[src/rtl/rank_switch_predictor.sv]
// ============================================================================
// Module   : rank_switch_predictor
// Purpose  : Per-rank read-confidence tracking that decides when an NMT write
//            forces a context switch (fixed pulse followed by a cooldown).
// Revision : 1.0
// ============================================================================
`default_nettype none

module rank_switch_predictor #(
    parameter int NUM_RANKS = 4,
    parameter int CNT_W     = 3,
    parameter int THRESH    = 4,
    parameter int MODE      = 1,
    parameter int PULSE_LEN = 1,
    parameter int COOLDOWN  = 4,
    localparam int RANK_W   = (NUM_RANKS > 1) ? $clog2(NUM_RANKS) : 1
) (
    input  logic              clk,
    input  logic              rst,
    input  logic              host_req_valid,
    input  logic              host_req_op,
    input  logic [RANK_W-1:0] host_req_rank,
    input  logic              nmt_op_valid,
    input  logic [1:0]        nmt_op,
    input  logic [RANK_W-1:0] nmt_rank,
    output logic              context_switch,
    output logic [RANK_W-1:0] switch_rank,
    output logic [RANK_W-1:0] predicted_rank,
    output logic [7:0]        suppressed_cnt
);

    localparam int          c_TMR_MAX   = (PULSE_LEN > COOLDOWN) ? PULSE_LEN : COOLDOWN;
    localparam int          c_TMR_W     = (c_TMR_MAX > 1) ? $clog2(c_TMR_MAX) : 1;
    localparam logic [c_TMR_W-1:0] c_PULSE_LAST = c_TMR_W'(PULSE_LEN - 1);
    localparam logic [c_TMR_W-1:0] c_COOL_LAST  = c_TMR_W'((COOLDOWN > 0) ? COOLDOWN - 1 : 0);
    localparam logic [CNT_W-1:0]   c_CNT_MAX    = '1;
    localparam logic [31:0]        c_NUM_RANKS  = 32'(NUM_RANKS);

    typedef enum logic [1:0] {
        S_IDLE   = 2'd0,
        S_SWITCH = 2'd1,
        S_COOL   = 2'd2
    } state_t;

    state_t             r_state;
    state_t             w_state_nxt;
    logic [c_TMR_W-1:0] r_tmr;
    logic [c_TMR_W-1:0] w_tmr_nxt;
    logic [CNT_W-1:0]   r_rd_cnt  [NUM_RANKS];
    logic [CNT_W-1:0]   w_cnt_nxt [NUM_RANKS];
    logic [CNT_W-1:0]   w_best;
    logic               r_last_op;
    logic [RANK_W-1:0]  r_switch_rank;
    logic [RANK_W-1:0]  w_switch_rank_nxt;
    logic [RANK_W-1:0]  r_pred;
    logic [RANK_W-1:0]  w_pred;
    logic [7:0]         r_supp;
    logic               w_supp_inc;
    logic               w_host_in_range;
    logic               w_nmt_in_range;
    logic               w_cond;
    logic               w_trig;

    assign w_host_in_range = 32'(host_req_rank) < c_NUM_RANKS;
    assign w_nmt_in_range  = 32'(nmt_rank) < c_NUM_RANKS;

    // Trigger condition sees only registered state, never this cycle's host update
    generate
        if (MODE == 0) begin : g_mode_legacy
            assign w_cond = (r_last_op == 1'b0);
        end else if (THRESH == 0) begin : g_mode_always
            assign w_cond = 1'b1;
        end else begin : g_mode_thresh
            localparam logic [CNT_W-1:0] c_THRESH = CNT_W'(THRESH);
            logic [CNT_W-1:0] w_nmt_cnt;
            assign w_nmt_cnt = w_nmt_in_range ? r_rd_cnt[nmt_rank] : '0;
            assign w_cond    = (w_nmt_cnt >= c_THRESH);
        end
    endgenerate

    assign w_trig = nmt_op_valid & (nmt_op == 2'b00) & w_nmt_in_range & w_cond;

    always_comb begin
        for (int i = 0; i < NUM_RANKS; i++) begin
            w_cnt_nxt[i] = r_rd_cnt[i];
            if (host_req_valid && w_host_in_range && (host_req_rank == RANK_W'(i))) begin
                if (!host_req_op && (r_rd_cnt[i] != c_CNT_MAX)) begin
                    w_cnt_nxt[i] = r_rd_cnt[i] + CNT_W'(1);
                end else if (host_req_op && (r_rd_cnt[i] != '0)) begin
                    w_cnt_nxt[i] = r_rd_cnt[i] - CNT_W'(1);
                end
            end
        end
    end

    // Strict greater-than keeps the lowest index on ties
    always_comb begin
        w_pred = '0;
        w_best = w_cnt_nxt[0];
        for (int i = 1; i < NUM_RANKS; i++) begin
            if (w_cnt_nxt[i] > w_best) begin
                w_best = w_cnt_nxt[i];
                w_pred = RANK_W'(i);
            end
        end
    end

    always_comb begin
        w_state_nxt       = r_state;
        w_tmr_nxt         = r_tmr;
        w_switch_rank_nxt = r_switch_rank;
        w_supp_inc        = 1'b0;
        case (r_state)
            S_IDLE: begin
                if (w_trig) begin
                    w_state_nxt       = S_SWITCH;
                    w_tmr_nxt         = c_PULSE_LAST;
                    w_switch_rank_nxt = nmt_rank;
                end
            end
            S_SWITCH: begin
                w_supp_inc = w_trig;
                if (r_tmr != '0) begin
                    w_tmr_nxt = r_tmr - c_TMR_W'(1);
                end else if (COOLDOWN > 0) begin
                    w_state_nxt = S_COOL;
                    w_tmr_nxt   = c_COOL_LAST;
                end else begin
                    w_state_nxt = S_IDLE;
                end
            end
            S_COOL: begin
                w_supp_inc = w_trig;
                if (r_tmr != '0) begin
                    w_tmr_nxt = r_tmr - c_TMR_W'(1);
                end else begin
                    w_state_nxt = S_IDLE;
                end
            end
            default: begin
                w_state_nxt = S_IDLE;
            end
        endcase
    end

    always_ff @(posedge clk) begin
        if (rst) begin
            r_state       <= S_IDLE;
            r_tmr         <= '0;
            r_switch_rank <= '0;
            r_pred        <= '0;
            r_supp        <= '0;
            r_last_op     <= 1'b1;
            for (int i = 0; i < NUM_RANKS; i++) begin
                r_rd_cnt[i] <= '0;
            end
        end else begin
            r_state       <= w_state_nxt;
            r_tmr         <= w_tmr_nxt;
            r_switch_rank <= w_switch_rank_nxt;
            r_pred        <= w_pred;
            if (w_supp_inc && (r_supp != 8'hFF)) begin
                r_supp <= r_supp + 8'd1;
            end
            if (host_req_valid) begin
                r_last_op <= host_req_op;
            end
            for (int i = 0; i < NUM_RANKS; i++) begin
                r_rd_cnt[i] <= w_cnt_nxt[i];
            end
        end
    end

    assign context_switch = (r_state == S_SWITCH);
    assign switch_rank    = r_switch_rank;
    assign predicted_rank = r_pred;
    assign suppressed_cnt = r_supp;

endmodule

`default_nettype wire

[config.mk]
export PLATFORM = asap7
export DESIGN_NAME = rank_switch_predictor
export DESIGN_NICKNAME = d
export VERILOG_FILES = /design/src/rtl/rank_switch_predictor.sv
export SDC_FILE = /design/constraint.sdc
export NUM_CORES = 1
export LEC_CHECK = 0
export ABC_AREA = 1
export BUFFER_PORTS_ARGS = -buffer_cell BUFx2_ASAP7_75t_R
export CAP_MARGIN = 10
export CORE_MARGIN = 2
export CORE_UTILIZATION = 64
export CORNER = BC
export DETAILED_ROUTE_END_ITERATION = 10
export PLACE_DENSITY = 0.92
export SKIP_LAST_GASP = 1
export SLEW_MARGIN = 20
export SYNTH_ARGS = -nofsm -noshare
export SYNTH_HDL_FRONTEND = slang
export SYNTH_SLANG_ARGS = --single-unit
[constraint.sdc]
# times in ps, capacitances in fF
create_clock -name clk -period 650 [get_ports clk]
set_input_delay 32.5 -clock clk [delete_from_list [all_inputs] [get_ports clk]]
set_output_delay 32.5 -clock clk [all_outputs]
set_load 2 [all_outputs]
[asap7_excerpts/config.mk]
# Some lines of asap7/config.mk
# The design's config.mk overrides what is set with ?=.
export DONT_USE_CELLS          = *x1p*_ASAP7* *xp*_ASAP7*
export DONT_USE_CELLS          += SDF* ICG*
export MIN_ROUTING_LAYER       ?= M2
export MIN_CLK_ROUTING_LAYER   ?= M4
export MAX_ROUTING_LAYER       ?= M7
[asap7_excerpts/tech.lef]
# Some lines of asap7/lef/asap7_tech_1x_201209.lef
LAYER M1
  TYPE ROUTING ;
  DIRECTION VERTICAL ;
  PITCH 0.036 ;
  WIDTH 0.018 ;
END M1
LAYER M2
  TYPE ROUTING ;
  DIRECTION HORIZONTAL ;
  WIDTH 0.018 ;
  PITCH 0.045 0.036 ;
END M2
LAYER M3
  TYPE ROUTING ;
  DIRECTION VERTICAL ;
  PITCH 0.036 ;
  WIDTH 0.018 ;
END M3
LAYER M4
  TYPE ROUTING ;
  DIRECTION HORIZONTAL ;
  PITCH 0.048 ;
  WIDTH 0.024 ;
END M4
LAYER M5
  TYPE ROUTING ;
  DIRECTION VERTICAL ;
  PITCH 0.048 ;
  WIDTH 0.024 ;
END M5
LAYER M6
  TYPE ROUTING ;
  DIRECTION HORIZONTAL ;
  PITCH 0.064 ;
  WIDTH 0.032 ;
END M6
LAYER M7
  TYPE ROUTING ;
  DIRECTION VERTICAL ;
  PITCH 0.064 ;
  WIDTH 0.032 ;
  TYPE ROUTING ;
  DIRECTION VERTICAL ;
END M7
# Some lines of asap7/lef/asap7sc7p5t_28_R_1x_220121a.lef
SITE asap7sc7p5t
  CLASS CORE ;
  SIZE 0.054 BY 0.270 ;
END asap7sc7p5t
[asap7_excerpts/setRC.tcl]
# Some lines of asap7/setRC.tcl
# kohm/um and fF/um, for estimates until the routed wires are extracted.
set_layer_rc -layer M2 -resistance 4.62311E-02 -capacitance 1.84542E-01
set_layer_rc -layer M3 -resistance 3.63251E-02 -capacitance 1.53955E-01
set_layer_rc -layer M4 -resistance 2.03083E-02 -capacitance 1.89434E-01
set_layer_rc -layer M5 -resistance 1.93005E-02 -capacitance 1.71593E-01
set_layer_rc -layer M6 -resistance 1.18619E-02 -capacitance 1.76146E-01
set_layer_rc -layer M7 -resistance 1.25311E-02 -capacitance 1.47030E-01
set_wire_rc -signal -resistance 3.23151E-02 -capacitance 1.73323E-01
set_wire_rc -clock -resistance 5.13971E-02 -capacitance 1.44549E-01
[asap7_excerpts/cells.lib]
/* An excerpt, not the whole library; the values are those that the flow read. It holds, for a
   selection of cell families, the type with the most instances after synthesis of run 1. Some cells
   of the worst setup path after layout of run 1 are included. Some of that path's arcs have their
   delay table, in full. All files have the units and conditions of the first. Other cells,
   attributes and tables are omitted. */
/* asap7/lib/NLDM/asap7sc7p5t_INVBUF_RVT_FF_nldm_220122.lib.gz */
library (asap7sc7p5t_INVBUF_RVT_FF_nldm_211120) {
  delay_model : table_lookup;
  capacitive_load_unit (1,ff);
  leakage_power_unit : "1pW";
  time_unit : "1ps";
  voltage_unit : "1V";
  nom_temperature : 0;
  nom_voltage : 0.77;
  operating_conditions (PVT_0P77V_0C) {
    process : 1;
    temperature : 0;
    voltage : 0.77;
  }
  cell (INVx1_ASAP7_75t_R) {
    area : 0.04374;
    leakage_power () {
      value : 32.6162;
    }
    pin (Y) {
      direction : output;
      function : "!A";
    }
    pin (A) {
      direction : input;
      capacitance : 0.683716;
    }
  }
}
/* asap7/lib/NLDM/asap7sc7p5t_OA_RVT_FF_nldm_211120.lib.gz */
library (asap7sc7p5t_OA_RVT_FF_nldm_211120) {
  cell (OAI21x1_ASAP7_75t_R) {
    area : 0.11664;
    leakage_power () {
      value : 91.5746;
    }
    pin (Y) {
      direction : output;
      function : "(!A1 * !A2) + (!B)";
    }
    pin (A1) {
      direction : input;
      capacitance : 1.23921;
    }
    pin (A2) {
      direction : input;
      capacitance : 1.07892;
    }
    pin (B) {
      direction : input;
      capacitance : 1.37889;
    }
  }
}
/* asap7/lib/NLDM/asap7sc7p5t_SIMPLE_RVT_FF_nldm_211120.lib.gz */
library (asap7sc7p5t_SIMPLE_RVT_FF_nldm_250407) {
  lu_table_template (delay_template_7x7) {
    variable_1 : input_net_transition;
    variable_2 : total_output_net_capacitance;
  }
  cell (NAND2x1_ASAP7_75t_R) {
    area : 0.08748;
    cell_leakage_power : 73.0228;
    leakage_power () {
      value : 73.0228;
    }
    pin (Y) {
      direction : output;
      function : "(!A) + (!B)";
      timing () {
        related_pin : "B";
        timing_sense : negative_unate;
        timing_type : combinational;
        cell_fall (delay_template_7x7) {
          index_1 ("5, 10, 20, 40, 80, 160, 320");
          index_2 ("0.72, 1.44, 2.88, 5.76, 11.52, 23.04, 46.08");
          values ( \
            "5.07962, 6.60964, 9.56679, 15.401, 26.994, 50.1675, 96.4414", \
            "6.2146, 8.04685, 11.0664, 16.9149, 28.5445, 51.6913, 98.0291", \
            "7.52647, 9.95867, 13.8238, 19.9753, 31.6101, 54.7895, 101.113", \
            "9.01385, 12.2779, 17.3905, 25.3686, 37.7962, 60.9974, 107.375", \
            "10.4924, 14.7092, 21.5665, 32.2384, 48.427, 73.4517, 119.847", \
            "11.2839, 16.9624, 26.0131, 40.2937, 61.8858, 94.5008, 144.766", \
            "10.0819, 17.6799, 29.8127, 48.5209, 77.6413, 121.129, 186.739" \
          );
        }
      }
    }
    pin (A) {
      direction : input;
      capacitance : 1.07898;
    }
    pin (B) {
      direction : input;
      capacitance : 1.08055;
    }
  }
  cell (NOR2x1_ASAP7_75t_R) {
    area : 0.08748;
    cell_leakage_power : 45.8729;
    leakage_power () {
      value : 45.8729;
    }
    pin (Y) {
      direction : output;
      function : "(!A * !B)";
      timing () {
        related_pin : "A";
        timing_sense : negative_unate;
        timing_type : combinational;
        cell_rise (delay_template_7x7) {
          index_1 ("5, 10, 20, 40, 80, 160, 320");
          index_2 ("0.72, 1.44, 2.88, 5.76, 11.52, 23.04, 46.08");
          values ( \
            "6.86443, 8.7756, 12.5136, 19.903, 34.6269, 64.0376, 122.84", \
            "8.09743, 10.0696, 13.8263, 21.2394, 35.9857, 65.4102, 124.214", \
            "9.68593, 12.0373, 16.2116, 23.694, 38.4751, 67.9067, 126.715", \
            "11.8207, 14.7139, 19.708, 28.227, 43.2802, 72.8003, 131.671", \
            "14.3046, 18.1744, 24.5239, 34.8944, 52.2046, 82.3969, 141.324", \
            "17.0951, 22.3245, 30.7872, 44.084, 65.2124, 100.05, 160.623", \
            "20.6172, 27.5904, 38.7637, 56.2782, 83.3718, 126.063, 195.986" \
          );
        }
      }
    }
    pin (A) {
      direction : input;
      capacitance : 1.08944;
    }
    pin (B) {
      direction : input;
      capacitance : 1.10419;
    }
  }
}
/* asap7/lib/NLDM/asap7sc7p5t_SEQ_RVT_FF_nldm_220123.lib */
library (asap7sc7p5t_SEQ_RVT_FF_nldm_220123) {
  cell (DFFHQNx1_ASAP7_75t_R) {
    area : 0.2916;
    leakage_power () {
      value : 150.698;
    }
    pin (QN) {
      direction : output;
      function : "IQN";
    }
    pin (CLK) {
      direction : input;
      capacitance : 0.52201;
    }
    pin (D) {
      direction : input;
      capacitance : 0.62135;
    }
    ff (IQN,IQNN) {
      clocked_on : "CLK";
      next_state : "!D";
    }
  }
}
; ---- The excerpt's cells in the synthesized netlist of run 1
[synth_cell_usage]
columns = cell_type, count, total_area_um2
row1 = INVx1, 52, 2.274
row2 = NOR2x1, 43, 3.762
row3 = DFFHQNx1, 28, 8.165
row4 = NAND2x1, 21, 1.837
row5 = OAI21x1, 18, 2.100
row6 = types not in the excerpt (26), 111, 12.466
row7 = total, 273, 30.603

; ---- Cell delays on the worst setup path of the routed design of run 1
; Extracted parasitics: loads include the wires, and delays are computed at the effective capacitance, not at the whole load.
[layout_path_start]
path_type = flip-flop to flip-flop
launch_clk_at_ps = 38.4
[layout_path_arcs]
columns = cell_type, pins, edge_in_out, wire_delay_in_ps, in_slew_ps, fanout, load_fF, cell_delay_ps, t_out_ps
row1 = DFFHQNx1, CLK -> QN, rise -> rise, 0.0, 35.6, 7, 11.41, 73.5, 111.9
row2 = NOR2x2, A -> Y, rise -> fall, 1.8, 76.8, 2, 2.34, 20.0, 133.7
row3 = NAND2x1, B -> Y, fall -> rise, 0.1, 22.4, 1, 1.23, 12.4, 146.3
row4 = NOR2x1, B -> Y, rise -> fall, 0.1, 18.2, 2, 2.02, 12.6, 159.0
row5 = NOR2x1, A -> Y, fall -> rise, 0.1, 19.1, 1, 1.40, 11.7, 170.8
row6 = AOI21x1, A2 -> Y, rise -> fall, 0.2, 13.6, 5, 6.19, 18.6, 189.6
row7 = NOR2x1, B -> Y, fall -> rise, 0.6, 34.8, 1, 1.22, 13.2, 203.4
row8 = NOR2x1, B -> Y, rise -> fall, 0.1, 16.9, 1, 1.20, 9.8, 213.3
row9 = OAI21x1, A2 -> Y, fall -> rise, 0.1, 11.3, 2, 2.37, 13.3, 226.8
row10 = NAND2x1, B -> Y, rise -> fall, 0.2, 20.0, 3, 4.75, 17.6, 244.5
row11 = AOI21x1, A2 -> Y, fall -> rise, 0.4, 29.6, 1, 1.26, 13.6, 258.5
row12 = NOR2x1, A -> Y, rise -> fall, 0.1, 16.0, 1, 1.20, 11.2, 269.8
row13 = OAI21x1, A2 -> Y, fall -> rise, 0.1, 12.1, 3, 3.56, 16.6, 286.5
row14 = NOR3x1, A -> Y, rise -> fall, 0.2, 26.7, 1, 2.28, 16.2, 302.9
row15 = NOR2x2, B -> Y, fall -> rise, 0.2, 24.6, 1, 0.66, 8.2, 311.2
[layout_capture]
arrival_time_ps = 311.3
t_required_ps = 682.5
setup_slack_ps = 371.2

==> impl_metrics.tcl, run 1 <==
set metrics [dict create \
    status "finished, final reports clean" \
    slew_headroom 0.717 \
    max_cap_violations 0 \
    skew_ps 3.58 \
    design.die.area_um2 119 \
    finalSetupViolations 0 \
    grt_overflow_total 0 \
    critical-path-max-stage-delay_ps 74 \
    portBuffers 23 \
    drt-total-wl_um 494 \
    worstSetupStartpoint "r_rd_cnt[0][0]" \
    row_count 25 \
    dr.pass1.iters 3 \
    hp-class "in -> reg" \
    grtUsageTotal 0.0511 \
    fin_crit_ps 279 \
    layout_common_cells "INVx1, NOR2x1, DFFHQNx1" \
    synth-seq-cells 28 \
    grt_pass1_vias 1961 \
    cp_cell_sequence "NOR2x2 > NAND2x1 > NOR2x1 > NOR2x1 > AOI21x1 > NOR2x1 > NOR2x1 > OAI21x1 > NAND2x1 > AOI21x1 > NOR2x1 > OAI21x1 > NOR3x1 > NOR2x2" \
    synth.avg_cell_area_um2 0.112 \
    htreeDepth 1 \
    cts_buffers 3 \
    layout_commonest_cell "INVx1" \
    netlist_top_cells_area "DFFHQNx1, NOR2x1, INVx1" \
    placed_area_um2 32.8 \
    rr_startpoint "r_rd_cnt[0][0]" \
    grt_max_degree 19 \
    wl_m3_um 240 \
    synthArstFlopShare 0 \
    worst_setup_path_end_kind "register" \
    start_util 0.661 \
    drc_errors 0 \
    clock-sinks 28 \
    worstPathMaxFanout 7 \
    cts_setup_buffers 0 \
    final_core_utilization 0.715 \
    ctsResizeCount 0 \
    ios 24 \
    initialDrtViolationCount 41 \
    vias 2113 \
    grt_pass1_wl_um 827 \
    gp_congestion 0.536 \
    insertion_delay_ps 39 \
    fin_nets 304 \
    tightest_slew_ps 90.5 \
    via_per_inst 6.18 \
    fmax_ghz 3.59 \
    ctsRootBufferMaster "BUFx2" \
    fillers 244 \
    antenna_cells 0 \
    crit_required_ps 683 \
    rr_endpoint "predicted_rank[0]" \
    crit_top_cell "NOR2x1" \
    rrSetupSlack_ps 371 \
    hold_viol 0 \
    rsz0062_at_grt "false" \
    fin_area_um2 33.1 \
    synth_cell_types 31 \
    yosys_warnings 1 \
    ys_seq_area_frac 0.267 \
    wl_per_cell_um 1.44 \
    finalMaxSlewViolations 0 \
    clk_pin_slew_ps 36 \
    reg2reg_depth 14 \
    die_width_um 10.9 \
    setup_tns_ps 0 \
    cpMaxStageDelayCell "DFFHQNx1" \
    synthFlopType "DFFHQNx1" \
    synth_top_area_frac 0.267 \
    core_um2 46.3 \
    p_leak_uw 0.0208 \
    clk_path_buf_depth 2 \
    syn-instance-count 273 \
    cts.hold.buffers_added 0 \
    fin_crit_sh 0.429 \
    syn2layout_area_growth_pct 8.15 \
    syn_nets 284 \
    synth_area_um2 30.6 \
    hpwlAfterDp_um 416 \
    max-vdd-ir-drop_v 0.00124 \
    p_per_area_nw_per_um2 3720 \
    die_h_um 10.9 \
    drive_gt1_frac 0.277 \
    synth_top_area_cell "DFFHQNx1" \
    cts_tree "done" \
    worstSetupStartpointType "register" \
    holdWs_ps 14.8 \
    wl_m4_um 45 \
    crit_arrival_ps 311 \
    critPathKind "reg -> reg" \
    drt-m2-wl_um 188 \
    cp-endpoint "predicted_rank[0]" \
    postRouteAntennaNets 0 \
]
per-layer routing:
metal	part of all wire	track usage
M2	0.38	0.113
M3	0.49	0.100
M4	0.091	0.0153
M5	0.040	0.0188
M6	0	0
M7	0	0
worst max-delay path, delay by kind of cell, from the launching register on:
kind               cells  cell delay, ps
AOI/OAI and AO/OA      4              62
DFF                    1              74
and+or+nand+nor       10             133
sequential cells by signal (all words and copies together), names as in the netlist:
signal	count
r_tmr	2
predicted_rank	2
r_rd_cnt	12
switch_rank	2
r_state	2
suppressed_cnt	8
synthesized netlist by cell type, drive strengths merged (4+ instances only):
cell type / n
AO21: 16
NOR2: 47
NAND3: 4
AND2: 16
AND3: 11
NAND2: 26
OA21: 10
OAI21: 18
OA211: 8
AOI21: 11
DFFHQN: 28
BUF: 8
NOR3: 4
INV: 57
where the power goes:
group / switching (uW) / leakage, uW / internal (uW)
clock: 20.4 / 0.000179 / 7.33
sequential: 1.46 / 0.00461 / 66.7
combinational: 17.1 / 0.0160 / 10.3
total: 38.9 / 0.0208 / 84.3
cell families after synthesis:
family	after synthesis	share of synthesized area
and+or+nand+nor	109	0.359
buffers and inverters	65	0.115
AOI/OAI and AO/OA	67	0.240
DFF	28	0.267
adders and majority gates	2	0.00858
xor gates and xnor gates	2	0.0105
area by class of cell:
class	count	area, um2	share of cell area
Clock buffer	3	0.219	0.00661
Multi-Input combinational cell	180	18.9	0.571
Tap cell	50	1.46	0.0441
Timing Repair Buffer	23	1.68	0.0507
Clock inverter	1	0.0729	0.00220
Sequential cell	28	8.16	0.247
Inverter	57	2.60	0.0784
per-stage QoR:
stage / power (uW) / worst slack [ps] / std cells
CTS: 124 / 373 / 342
global route: 128 / 361 / 342
detailed placement: 98.0 / 370 / 338
floorplan: 94.4 / 401 / 273
global placement: 97.7 / 377 / 338
finish: 123 / 371 / 342
how the worst min path moves through the flow:
stage	end	from	cells past startpoint
final	r_rd_cnt[3][1]	rst	2
after global routing	r_rd_cnt[3][1]	rst	2
after CTS	r_rd_cnt[3][1]	rst	2
after detailed placement	suppressed_cnt[5]	suppressed_cnt[5]	1
after global placement	suppressed_cnt[5]	suppressed_cnt[5]	1
after floorplan	suppressed_cnt[5]	suppressed_cnt[5]	1
Note: power is estimated with default switching activity, not from simulation.
==> run 2: changes to the inputs <==
- CORE_UTILIZATION: 64 -> 59
- PLACE_DENSITY: 0.92 -> 0.86
- clock period: 650 -> 270 ps (I/O delays scaled with it)
==> run 2 against run 1 <==
- routed wire length is 3.4% higher
- global-route usage is 0.12 points higher
- design area is 2.2% higher
- largest power group unchanged
==> impl_metrics.tcl, run 2 (synthesis gave the netlist of run 1 again) <==
set metrics [dict create \
    status "finished, final reports clean" \
    max_cap_violations 0 \
    grt_pass1_wl_um 861 \
    tightest_slew_ps 94.4 \
    ctsRootBufferMaster "BUFx2" \
    cp_num_buf_inv 2 \
    rsz0062_at_grt "false" \
    crit_arrival_ps 285 \
    syn2layout_area_growth_pct 10.5 \
    crit_top_cell "OAI21x1" \
    fillers 295 \
    p_leak_uw 0.0217 \
    ios 24 \
    worstSetupStartpointType "register" \
    drc_errors 0 \
    hp-class "in -> reg" \
    p_per_area_nw_per_um2 9040 \
    row_count 26 \
    hold_viol 0 \
    start_util 0.612 \
    skew_ps 4.17 \
    max-vdd-ir-drop_v 0.00275 \
    grt_pass1_vias 2002 \
    grt_overflow_total 0 \
    clock-sinks 28 \
    crit_required_ps 300 \
    slew_headroom 0.705 \
    clk_pin_slew_ps 36 \
    instances_no_fill 351 \
    design.die.area_um2 125 \
    cts_buffers 3 \
    grt_max_degree 19 \
    critical-path-max-stage-delay_ps 50 \
    critPathKind "reg -> reg" \
    dp.cells 345 \
    postRouteAntennaNets 0 \
    setup_tns_ps 0 \
    vias 2163 \
    htreeDepth 1 \
    cp_cell_sequence "NAND2x1 > NOR2x1 > OAI21x1 > AOI21x1 > NOR2x1 > INVx1 > NOR2x1 > OAI21x1 > NAND2x1 > NAND2x2 > OAI21x1 > OAI21x1 > INVx2 > OAI21x1 > NOR2x2" \
    hpwlAfterDp_um 423 \
    largest-register "r_rd_cnt" \
    worst_setup_path_end_kind "register" \
    finalSetupViolations 0 \
    layout_commonest_cell "INVx1" \
    drive_gt1_frac 0.298 \
    cpMaxStageDelayCell "DFFHQNx1" \
    via_per_inst 6.16 \
    path_delay_family "simple AND/OR/NAND/NOR gates" \
    initialDrtViolationCount 52 \
    die_h_um 11.2 \
    layout_common_cells "INVx1, NOR2x1, BUFx2, DFFHQNx1, NAND2x1" \
    finalMaxSlewViolations 0 \
    gp_congestion 0.560 \
    dr.pass1.iters 3 \
    fin_crit_ps 256 \
    portBuffers 23 \
    fin_crit_sh 0.946 \
    insertion_delay_ps 40 \
    grtUsageTotal 0.0523 \
    antenna_cells 0 \
    cts_tree "done" \
    drt-total-wl_um 511 \
    wl_per_cell_um 1.46 \
    largest_reg_flops 12 \
    final_core_utilization 0.676 \
    clk_path_buf_depth 2 \
    core_um2 50.0 \
    worstPathMaxFanout 3 \
    die_width_um 11.2 \
    fmax_ghz 3.91 \
    fin_nets 311 \
]
-- run 2: path summary, 6_finish.rpt --
kind,to,from,cells after the start,slack [ps]
max reg2reg,predicted_rank[0],r_rd_cnt[1][1],15,14
min reg2reg,suppressed_cnt[5],suppressed_cnt[5],1,45
min,switch_rank[1],nmt_rank[1],4,8
max,predicted_rank[0],r_rd_cnt[1][1],15,14
-- run 2: layout make-up --
type                    count  area, um2  area share
repair buffers             30       2.27      0.0673
flip-flops and latches     28       8.18       0.242
multi-input cells         180       18.9       0.559
inverters                  57       2.60      0.0768
clock buffers               4      0.335     0.00992
well taps                  52       1.52      0.0448
-- run 2: power by group --
part	leakage [uW]	internal (uW)	switching [uW]	total, uW
logic	0.0169	26.2	42.3	68.5
clock network	0.000217	24.2	49.6	73.8
registers	0.00465	161	2.74	163
-- run 2: repair_timing --
| item | in CTS | in global routing |
|---|---|---|
| resized for setup | 0 | 1 |
| endpoints found under the setup margin | 0 | 1 |
| endpoints found under the hold margin | 9 | 0 |
| setup buffers | 0 | 1 |
| hold buffers | 1 | 0 |
-- run 2: metrics by stage --
stage,setup WS (ps),power (uW),hold slack (ps),cell area [um2]
after floorplan,21.5,227,30.6,30.6
after global placement,15.0,237,40.6,33.3
after detailed placement,8.74,237,41.2,33.3
after CTS,9.88,305,7.71,33.7
after global routing,0.579,314,6.44,33.8
final,14.5,306,8.18,33.8
-- run 2: tightest hold or removal path, delay by kind of cell --
kind            cells  cell delay (ps)
simple gates        1                6
buf+inv             2               19
compound gates      1               23
-- run 2: metal layers --
metal  global-route usage  routed length [um]  vias to the layer above
M2                  0.109                 192                     1150
M1                      -                   -                      906
M5                 0.0209                  24                        0
M7                      0                   0                        -
M6                      0                   0                        0
M3                  0.105                 256                       86
M4                 0.0184                  37                       21
==> run 3: changes to the inputs <==
- CORE_UTILIZATION: 59 -> 30
- PLACE_DENSITY: 0.86 -> 0.53
==> run 3 against run 2 <==
- design area grew 2.2%
- largest power group unchanged
- largest cell class unchanged
- total power up 0.43%
- highest routed layer unchanged
- register-to-register slack about the same
==> impl_metrics.tcl, run 3 (synthesis gave the netlist of run 1 again) <==
set metrics [dict create \
    vias 2106 \
    cts_buffers 3 \
    p_per_area_nw_per_um2 8880 \
    p_leak_uw 0.0219 \
    layout_common_cells "INVx1, NOR2x1, BUFx2" \
    design.die.area_um2 199 \
    clock-sinks 28 \
    worst_setup_path_end_kind "register" \
    drive_gt1_frac 0.307 \
    core_um2 97.6 \
    antenna_cells 0 \
    grt_max_degree 19 \
    grt_pass1_wl_um 928 \
    grt_use_m4 0.00821 \
    rrSetupSlack_ps 14 \
    switching_share 0.310 \
    gp_congestion 0.535 \
    worstPathMaxFanout 5 \
    fmax_ghz 3.90 \
    setup_tns_ps 0 \
    grtUsageTotal 0.0350 \
    worstSetupStartpointType "register" \
    wl_per_cell_um 1.47 \
    largest-register "r_rd_cnt" \
    tightest_slew_ps 96.3 \
    row_count 36 \
    dp.cells 366 \
    hp-class "in -> reg" \
    p_total_uw 307 \
    wl_m4_um 25 \
    max-vdd-ir-drop_v 0.00302 \
    start_util 0.313 \
    die_width_um 14.1 \
    crit_arrival_ps 289 \
    skew_ps 3.02 \
    ctsRootBufferMaster "BUFx2" \
    drt-m2-wl_um 229 \
    postRouteAntennaNets 0 \
    hold_viol 0 \
    p_int_uw 212 \
    clk_path_buf_depth 2 \
    rsz0062_at_grt "false" \
    pwr-share-comb 0.226 \
    drc_errors 0 \
    dr.pass1.iters 3 \
    finalMaxSlewViolations 0 \
    grt_use_m3 0.0688 \
    grt_overflow_total 0 \
    ios 24 \
    instances_no_fill 372 \
    drt-total-wl_um 546 \
    die_h_um 14.1 \
    largest_reg_flops 12 \
    p_switching_uw 95.0 \
    seq_power_share 0.533 \
    fin_crit_sh 0.949 \
    insertion_delay_ps 39 \
    hpwlAfterDp_um 444 \
    fin_nets 312 \
    portBuffers 23 \
    cts_tree "done" \
    max_cap_violations 0 \
    clk_pin_slew_ps 36 \
    crit_required_ps 303 \
    slew_headroom 0.699 \
    status "finished, final reports clean" \
    htreeDepth 1 \
    finalSetupViolations 0 \
    via_per_inst 5.66 \
    fin_crit_ps 256 \
    layout_commonest_cell "INVx1" \
    grt_use_m2 0.0799 \
    grt_pass1_vias 2030 \
    wl_m3_um 267 \
    initialDrtViolationCount 44 \
    syn2layout_area_growth_pct 12.9 \
    pwr-share-clk 0.241 \
    busiest_layer "M2" \
    critPathKind "reg -> reg" \
]
==> run 3: cell types whose count changed in the layout (fill, tap and decap cells not counted), sizes merged <==
cell,previous run,this run
BUF,34,35
==> run 3: area by class of cell <==
cell class,instances,area (um2)
Fill cell,522,63.1
Clock buffer,4,0.335
Timing Repair Buffer,31,2.36
Tap cell,72,2.10
Sequential cell,28,8.19
Inverter,57,2.60
Multi-Input combinational cell,180,19.0
==> run 3: worst paths after layout <==
check / startpoint / depth (start not counted) / to
worst max register to register: r_rd_cnt[0][0] / 15 / predicted_rank[0]
worst min-delay path: rst / 3 / r_rd_cnt[0][0]
worst min register to register: suppressed_cnt[5] / 1 / suppressed_cnt[5]
worst max-delay path: r_rd_cnt[0][0] / 15 / predicted_rank[0]
==> run 3: power by group through the flow <==
stage               combinational (uW)  sequential (uW)  clock [uW]
detailed placement                68.6              170           0
floorplan                         58.8              169           0
global placement                  68.5              170           0
finish                            69.3              164        73.9
CTS                               69.1              164        75.9
global route                      73.4              164        80.1
==> run 3: timing repair <==
item                                    CTS  global route
resized for setup                         0             3
endpoints found under the setup margin    0             2
hold buffers                              1             0
hold endpoints to repair                  9             0
setup buffers                             0             1
==> run 3: metrics by stage <==
stage | setup slack (ps) | utilization | cell area [um2] | hold slack (ps)
floorplan | 21.5 | - | 30.6 | 30.6
global placement | 9.34 | 0.348 | 34.0 | 40.9
detailed placement | 6.18 | 0.348 | 34.0 | 40.0
CTS | 6.72 | 0.352 | 34.4 | 7.89
global route | 1.22 | 0.354 | 34.6 | 7.57
finish | 13.7 | 0.354 | 34.6 | 7.91
==> run 3: worst max-delay path: stages (launching register included) <==
cell and delay, ps:
DFFHQNx2 61, NOR2x2 13, NAND2x1 8, NOR2x1 11
NOR2x1 11, AOI21x1 25, NOR2x1 14, NOR2x1 11
OAI21x1 13, NAND2x2 16, NAND2x2 10, OAI21x1 11
OAI21x1 14, INVx2 8, OAI21x1 10, NOR2x2 9
==> run 3: per-layer routing <==
| metal | vias to the layer above | share of wire |
|---|---|---|
| M5 | 0 | 0.042 |
| M3 | 59 | 0.49 |
| M2 | 1117 | 0.42 |
| M6 | 0 | 0 |
| M4 | 22 | 0.046 |
| M1 | 908 | - |
| M7 | - | 0 |
